### config.mk
export PLATFORM = ihp-sg13g2
export DESIGN_NAME = smvm_stream_tx
export DESIGN_NICKNAME = d
export VERILOG_FILES = /design/src/rtl/smvm_stream_tx.sv
export SDC_FILE = /design/constraint.sdc
export NUM_CORES = 2
export LEC_CHECK = 0
export BUFFER_PORTS_ARGS = -buffer_cell sg13g2_buf_2
export CORE_ASPECT_RATIO = 0.6
export CORE_MARGIN = 35
export CORE_UTILIZATION = 45
export DETAILED_ROUTE_END_ITERATION = 8
export GPL_TIMING_DRIVEN = 0
export SYNTH_ARGS = -nofsm -noshare
export SYNTH_HDL_FRONTEND = slang
export SYNTH_SLANG_ARGS = --single-unit
### constraint.sdc
create_clock -name clk -period 5.7 [get_ports clk]
set_input_delay 1.14 -clock clk [delete_from_list [all_inputs] [get_ports clk]]
set_output_delay 1.14 -clock clk [all_outputs]
set_load 0.05 [all_outputs]
### src/rtl/smvm_stream_tx.sv
// Host-side transmitter for the SMVM engine serial input protocol.
// Loads a vector and a dense matrix, compresses nonzeros with row-start flags, then replays one gapless stream.
module smvm_stream_tx #(
   parameter int MAX_COLS = 128,
   parameter int MAX_NNZ  = 64,
   parameter int K        = 4,
   parameter int TAIL_GAP = 8
) (
   input  logic       clk,
   input  logic       rst,
   input  logic       cfg_valid,
   input  logic [7:0] cfg_rows,
   input  logic [7:0] cfg_cols,
   output logic       cfg_ready,
   input  logic       s_valid,
   input  logic [7:0] s_data,
   output logic       s_ready,
   output logic [7:0] val_out,
   output logic [2:0] col_out,
   output logic       ipv_out,
   output logic       out_valid,
   output logic       busy,
   output logic       overflow,
   output logic [7:0] nnz_count
);

   localparam int VAW = (MAX_COLS > 1) ? $clog2(MAX_COLS) : 1;
   localparam int EAW = (MAX_NNZ > 1) ? $clog2(MAX_NNZ) : 1;
   localparam int GW  = $clog2(TAIL_GAP + 1);
   localparam logic [8:0]    MAX_COLS_W = 9'(MAX_COLS);
   localparam logic [7:0]    MAX_NNZ_W  = 8'(MAX_NNZ);
   localparam logic [7:0]    K_W        = 8'(K);
   localparam logic [GW-1:0] GAP_LAST   = GW'(TAIL_GAP - 1);

   typedef enum logic [3:0] {
      S_IDLE, S_LD_VEC, S_LD_MAT, S_PAD,
      S_TX_ROWS, S_TX_COLS, S_TX_VEC, S_TX_VAL, S_TX_IDX, S_DONE
   } state_t;

   typedef struct packed {
      logic [7:0] val;
      logic [7:0] col;
      logic       ipv;
   } entry_t;

   state_t        state_q, state_d;
   logic [7:0]    rows_q, rows_d, cols_q, cols_d;
   logic [7:0]    ccnt_q, ccnt_d, rcnt_q, rcnt_d;
   logic [7:0]    wr_ptr_q, wr_ptr_d, rd_ptr_q, rd_ptr_d;
   logic [GW-1:0] gap_q, gap_d;
   logic          row_nz_q, row_nz_d;

   logic          vec_we, ent_we, app, load_done, ov_set, ov_clr;
   entry_t        app_e, rd_e;
   logic [11:0]   word_d;
   logic          valid_d;

   logic [7:0]    vec [MAX_COLS];
   entry_t        ent [MAX_NNZ];

   wire cfg_hs   = cfg_valid & cfg_ready;
   wire s_hs     = s_valid & s_ready;
   wire last_col = (ccnt_q == cols_q - 8'd1);

   always_comb begin
      // NOTE: every variable gets a default before the case, otherwise missing branches infer latches.
      state_d   = state_q;
      rows_d    = rows_q;
      cols_d    = cols_q;
      ccnt_d    = ccnt_q;
      rcnt_d    = rcnt_q;
      row_nz_d  = row_nz_q;
      wr_ptr_d  = wr_ptr_q;
      rd_ptr_d  = rd_ptr_q;
      gap_d     = gap_q;
      vec_we    = 1'b0;
      ent_we    = 1'b0;
      app       = 1'b0;
      app_e     = '0;
      load_done = 1'b0;
      ov_set    = 1'b0;
      ov_clr    = 1'b0;

      case (state_q)
         S_IDLE: begin
            if (cfg_hs && cfg_rows != 8'd0 && cfg_cols != 8'd0 && {1'b0, cfg_cols} <= MAX_COLS_W) begin
               rows_d   = cfg_rows;
               cols_d   = cfg_cols;
               ccnt_d   = '0;
               rcnt_d   = '0;
               row_nz_d = 1'b0;
               wr_ptr_d = '0;
               rd_ptr_d = '0;
               ov_clr   = 1'b1;
               state_d  = S_LD_VEC;
            end
         end
         S_LD_VEC: begin
            if (s_hs) begin
               vec_we = 1'b1;
               if (last_col) begin
                  ccnt_d  = '0;
                  state_d = S_LD_MAT;
               end else begin
                  ccnt_d = ccnt_q + 8'd1;
               end
            end
         end
         S_LD_MAT: begin
            if (s_hs) begin
               if (s_data != 8'd0) begin
                  app      = 1'b1;
                  app_e    = '{val: s_data, col: ccnt_q, ipv: ~row_nz_q};
                  row_nz_d = 1'b1;
               end else if (last_col && !row_nz_q) begin
                  // An all-zero row still needs one row-start marker for the engine.
                  app   = 1'b1;
                  app_e = '{val: 8'd0, col: 8'd0, ipv: 1'b1};
               end
               if (last_col) begin
                  ccnt_d    = '0;
                  row_nz_d  = 1'b0;
                  rcnt_d    = rcnt_q + 8'd1;
                  load_done = (rcnt_q == rows_q - 8'd1);
               end else begin
                  ccnt_d = ccnt_q + 8'd1;
               end
            end
         end
         S_PAD:     app = 1'b1;
         S_TX_ROWS: state_d = S_TX_COLS;
         S_TX_COLS: begin
            ccnt_d  = '0;
            state_d = S_TX_VEC;
         end
         S_TX_VEC: begin
            if (last_col) begin
               rd_ptr_d = '0;
               state_d  = S_TX_VAL;
            end else begin
               ccnt_d = ccnt_q + 8'd1;
            end
         end
         S_TX_VAL: state_d = S_TX_IDX;
         S_TX_IDX: begin
            if (rd_ptr_q == wr_ptr_q - 8'd1) begin
               gap_d   = '0;
               state_d = S_DONE;
            end else begin
               rd_ptr_d = rd_ptr_q + 8'd1;
               state_d  = S_TX_VAL;
            end
         end
         S_DONE: begin
            if (gap_q == GAP_LAST) state_d = S_IDLE;
            else                   gap_d   = gap_q + 1'b1;
         end
         default: state_d = S_IDLE;
      endcase

      if (app) begin
         if (wr_ptr_q < MAX_NNZ_W) begin
            ent_we   = 1'b1;
            wr_ptr_d = wr_ptr_q + 8'd1;
         end else begin
            ov_set = 1'b1;
         end
      end

      // A full buffer is already a multiple of K, so padding stops there too.
      if (load_done || state_q == S_PAD)
         state_d = ((wr_ptr_d % K_W) != 8'd0) ? S_PAD : S_TX_ROWS;
   end

   // Next stream word, registered below so every output comes from a flop.
   always_comb begin
      word_d  = '0;
      valid_d = 1'b0;
      rd_e    = ent[rd_ptr_d[EAW-1:0]];
      case (state_d)
         S_TX_ROWS: begin valid_d = 1'b1; word_d = {4'b0, rows_q};                  end
         S_TX_COLS: begin valid_d = 1'b1; word_d = {4'b0, cols_q};                  end
         S_TX_VEC:  begin valid_d = 1'b1; word_d = {vec[ccnt_d[VAW-1:0]], 4'b0};    end
         S_TX_VAL:  begin valid_d = 1'b1; word_d = {rd_e.val, rd_e.ipv, 3'b000};    end
         S_TX_IDX:  begin valid_d = 1'b1; word_d = {4'b0, rd_e.col};                end
         default: ;
      endcase
   end

   always_ff @(posedge clk) begin
      if (rst) begin
         state_q   <= S_IDLE;
         rows_q    <= '0;
         cols_q    <= '0;
         ccnt_q    <= '0;
         rcnt_q    <= '0;
         row_nz_q  <= 1'b0;
         wr_ptr_q  <= '0;
         rd_ptr_q  <= '0;
         gap_q     <= '0;
         cfg_ready <= 1'b0;
         s_ready   <= 1'b0;
         busy      <= 1'b0;
         out_valid <= 1'b0;
         val_out   <= '0;
         ipv_out   <= 1'b0;
         col_out   <= '0;
         overflow  <= 1'b0;
         nnz_count <= '0;
      end else begin
         // NOTE: state registers use non-blocking assignments so all flops update from pre-edge values.
         state_q   <= state_d;
         rows_q    <= rows_d;
         cols_q    <= cols_d;
         ccnt_q    <= ccnt_d;
         rcnt_q    <= rcnt_d;
         row_nz_q  <= row_nz_d;
         wr_ptr_q  <= wr_ptr_d;
         rd_ptr_q  <= rd_ptr_d;
         gap_q     <= gap_d;
         cfg_ready <= (state_d == S_IDLE);
         s_ready   <= (state_d == S_LD_VEC) || (state_d == S_LD_MAT);
         busy      <= (state_d != S_IDLE);
         out_valid <= valid_d;
         val_out   <= word_d[11:4];
         ipv_out   <= word_d[3];
         col_out   <= word_d[2:0];
         overflow  <= (overflow & ~ov_clr) | ov_set;
         nnz_count <= wr_ptr_d;
      end
   end

   // NOTE: buffers are not reset; wr_ptr bounds what is valid, so a reset empties them logically.
   always_ff @(posedge clk) begin
      if (vec_we) vec[ccnt_q[VAW-1:0]]   <= s_data;
      if (ent_we) ent[wr_ptr_q[EAW-1:0]] <= app_e;
   end

endmodule

==> summary.md <==
## Run status
• **result of the run** complete, but fails checks
• **violated checks** max-fanout violations, negative setup slack

## Global route
• **GRT Total Usage** 15.1%
• **aggregate global routing overflow** 0
• **maximum number of pins on one net before global-route repair** 9
• **initial antenna violation count** 17
• **vias in the first global route** 80300
• **first-pass GRT wire length** 854000 µm

## Die
• **die outline area** 535000 µm²
• **site row count** 134
• **num ports** 53
• **starting density of the core** 45.4%
• **die width** 922 µm
• **Die Ht** 581 µm
• **number of well-tap cells placed** 0
• **Core Area** 431000 µm²

## STA
• **Pins Over Slew Limit** 0
• **Setup Skew** 0.0187 ns
• **smallest hold slack** 0.281 ns
• **fin worst setup slack** -0.282 ns
• **time the final worst path needs with I/O delays and setup** 5.98 ns
• **share of the clock period used by the worst path after layout** 105%
• **highest achievable clock rate** 167 MHz
• **Worst Tran Pin Value** 1.14 ns
• **pins over their fanout limit** 1
• **Final setup viols** 5
• **total count of hold-check failures in the final report** 0
• **Slew HR** 54.7%

## CTS
• **clock latency on the worst-skew pair** 0.45 ns
• **number of clock sinks** 2186
• **clock edge transition at the registers on the reported setup and hold paths** 0.02 ns
• **number of buffers inserted during clock tree synthesis** 347
• **buffer cell driving the clock tree root** sg13g2_buf_16
• **TritonCTS clock tree** built
• **number of levels the H-tree was split into** 6
• **CTS hold repair buffers** 0
• **maximum clock insertion buffer count** 4

## Critical path
• **most used cell, CP** sg13g2_buf_8
• **RR Endpoint** val_out[1]
• **worst path arrival time** 6.28 ns
• **reg-to-reg startpoint** ccnt_q[1]
• **FF-to-FF setup slack** 0.02 ns
• **largest incremental delay on the critical path** 0.67 ns
• **CP endpoint kind** flip-flop
• **path depth of the worst reg2reg path** 25
• **cell with the biggest individual delay on the critical path** sg13g2_buf_1
• **critical path data required time** 5.99 ns
• **maximum fanout encountered on the critical timing path** 8
• **Critical Path Source** cfg_cols[0]
• **worst setup path category** input pin to flip-flop
• **nature of the critical path startpoint** input pin

## Route
• **DRC violations left** 0
• **detailed-route wire length** 653000 µm
• **DR vias/cell** 6.58
• **WL per Instance** 55.2 µm
• **violation count after the first detailed-route iteration** 5855
• **Pre-Repair DR Iteration Count** 6
• **Routed Antenna Nets** 0
• **detailed-route via count** 77900

## Min path
• **Worst Hold Depth** 2
• **WHS Endpoint** ent[30][10]
• **Hold Path Class** flip-flop to flip-flop
• **hold path startpoint** ent[30][10]

## Power and ir drop
• **Comb pwr share** 1.5%
• **total power draw** 36.5 mW
• **cell-internal power** 30.9 mW
• **part of the total power dissipated in sequential elements** 56.8%
• **switching pwr** 5.64 mW
• **power density over the cells** 155 nW/µm²
• **clock network fraction of design power** 41.8%
• **peak supply drop** 7.41 mV
• **net switching fraction of the power** 15.4%
• **reported leakage power** 14000 nW

## Placed design
• **# port buffers** 43
• **DPL Wire Length** 536000 µm
• **routability congestion estimate** 0.579
• **post-placement cell area** 217000 µm²
• **worst setup timing slack at the placement stage** -1.55 ns

## Synthesis
• **number of warnings reported in the yosys synthesis log** 1
• **cell area after synthesis** 196000 µm²
• **distinct cell type count after synthesis** 41
• **sequential fraction of the synthesis area** 54.7%
• **synthesized netlist cell count** 8523
• **register bit total from synthesis** 2186
• **mean area per synthesized cell** 23.0 µm²

## Cells and area
• **final cell utilization of the core** 54.5%
• **number of nets in the layout** 11800
• **signed area change from the synthesized netlist to the final layout** 20.0%
• **share of final-layout standard cells stronger than drive strength 1** 8.71%
• **fill cell count** 21900
• **final design instance area without fill** 235000 µm²

## Job
• **maxcap violations** 0

layout by cell type, fill, tap and decap left out, types with 144 or more instances in the layout:
cell type	synthesis	routed
sg13g2_nand2_1	1103	1103
sg13g2_mux4_1	461	461
sg13g2_nor2_1	244	244
sg13g2_buf_1	500	1153
sg13g2_dfrbpq_1	2186	2186
sg13g2_buf_4	199	200
sg13g2_o21ai_1	840	840
sg13g2_inv_1	146	146
sg13g2_buf_8	213	213
sg13g2_tiehi	1	2186
sg13g2_buf_16	34	428
sg13g2_mux2_1	1643	1643
sg13g2_buf_2	80	144
sequential cells by signal, summed over array words and instances, names as in the netlist:
signal and flops:
cols_q 8, vec 1024, overflow 1, ipv_out 1, state_q 4, cfg_ready 1, busy 1, ent 1088
rd_ptr_q 8, val_out 8, row_nz_q 1, wr_ptr_q 8, s_ready 1, rcnt_q 8, rows_q 8, col_out 3
out_valid 1, ccnt_q 8, gap_q 4
layout make-up:
cell class / count / area (µm²) / share of cell area [%]
inverter: 146 / 795 / 0.338
timing repair buffer: 718 / 5330 / 2.27
antenna: 13 / 70.8 / 0.0301
sequential: 2186 / 107000 / 45.6
tie: 2186 / 15900 / 6.75
buffer: 1026 / 13800 / 5.88
clock buffer: 394 / 17900 / 7.61
multi-input combinational: 5164 / 74100 / 31.5
critical path, delay by kind of cell:
family | cells | cell delay, ns
buf+inv | 12 | 2.65
compound gates | 7 | 1.60
simple gates | 6 | 0.82
Yosys cell counts, drive strengths merged:
master,number,share of area [%]
inv,146,0.41
dfrbpq,2186,55
nand2b,54,0.25
a22oi,79,0.44
and3,15,0.097
or4,9,0.067
xnor2,13,0.096
nand2,1112,4.1
and2,79,0.37
nor3,55,0.26
a221oi,61,0.45
nor2b,43,0.20
mux2,1644,15
buf,1026,7.1
or3,10,0.065
or2,29,0.13
nor2,250,0.94
nor4,48,0.32
mux4,461,9.0
and4,15,0.11
xor2,7,0.052
tiehi,1,0.0037
a21o,39,0.26
nand4,47,0.26
o21ai,840,3.9
nand3,102,0.47
nand3b,24,0.16
a21oi,128,0.62
cells by family (layout without fill, tap and decap cells):
logic type      count (synthesis)  after routing  share of synthesized area, %
xor+xnor                       20             20                         0.148
flops                        2186           2186                          54.7
mux                          2105           2105                          24.2
compound gates               1147           1147                          5.65
simple gates                 1892           1892                          7.84
buf+inv                      1172           2284                          7.46
other cells                     1           2199                       0.00371
power groups by stage:
stage               Combinational, mW  Sequential [mW]  Clock, mW
finish                          0.542             20.7       15.2
global route                    0.583             20.7       15.6
CTS                             0.499             20.7       15.0
detailed placement              0.498             20.9          0
global placement                0.448             20.9          0
floorplan                       0.297             20.9          0
through the flow:
step                      TNS (ns)  std cells
after floorplan                  0      10700
after global placement           0      10800
after detailed placement    -12.22      11400
after CTS                        0      11800
after global routing       -0.0525      11800
final                       -0.923      11800
routing by layer:
metal	vias up	GRT usage, %	routed length (µm)
Metal1	36600	-	-
Metal2	37100	24.6	228000
Metal3	3377	30.8	359000
Metal4	736	0.920	26600
Metal5	-	3.10	39900
worst max-delay path by stage:
stage | end | depth (start not counted) | slack [ns]
floorplan | val_out[6] | 17 | 2.38
global placement | val_out[1] | 20 | 0.47
detailed placement | val_out[1] | 25 | -1.55
CTS | val_out[2] | 20 | 0.02
global route | val_out[1] | 26 | -0.05
finish | val_out[4] | 25 | -0.28
what timing repair did:
item	in CTS	in global routing
gates resized for setup	17	7
setup buffers	0	0
pin swaps	1	3
endpoints found under the setup margin	9	8
No activity file was read; power rests on OpenSTA's default activity.
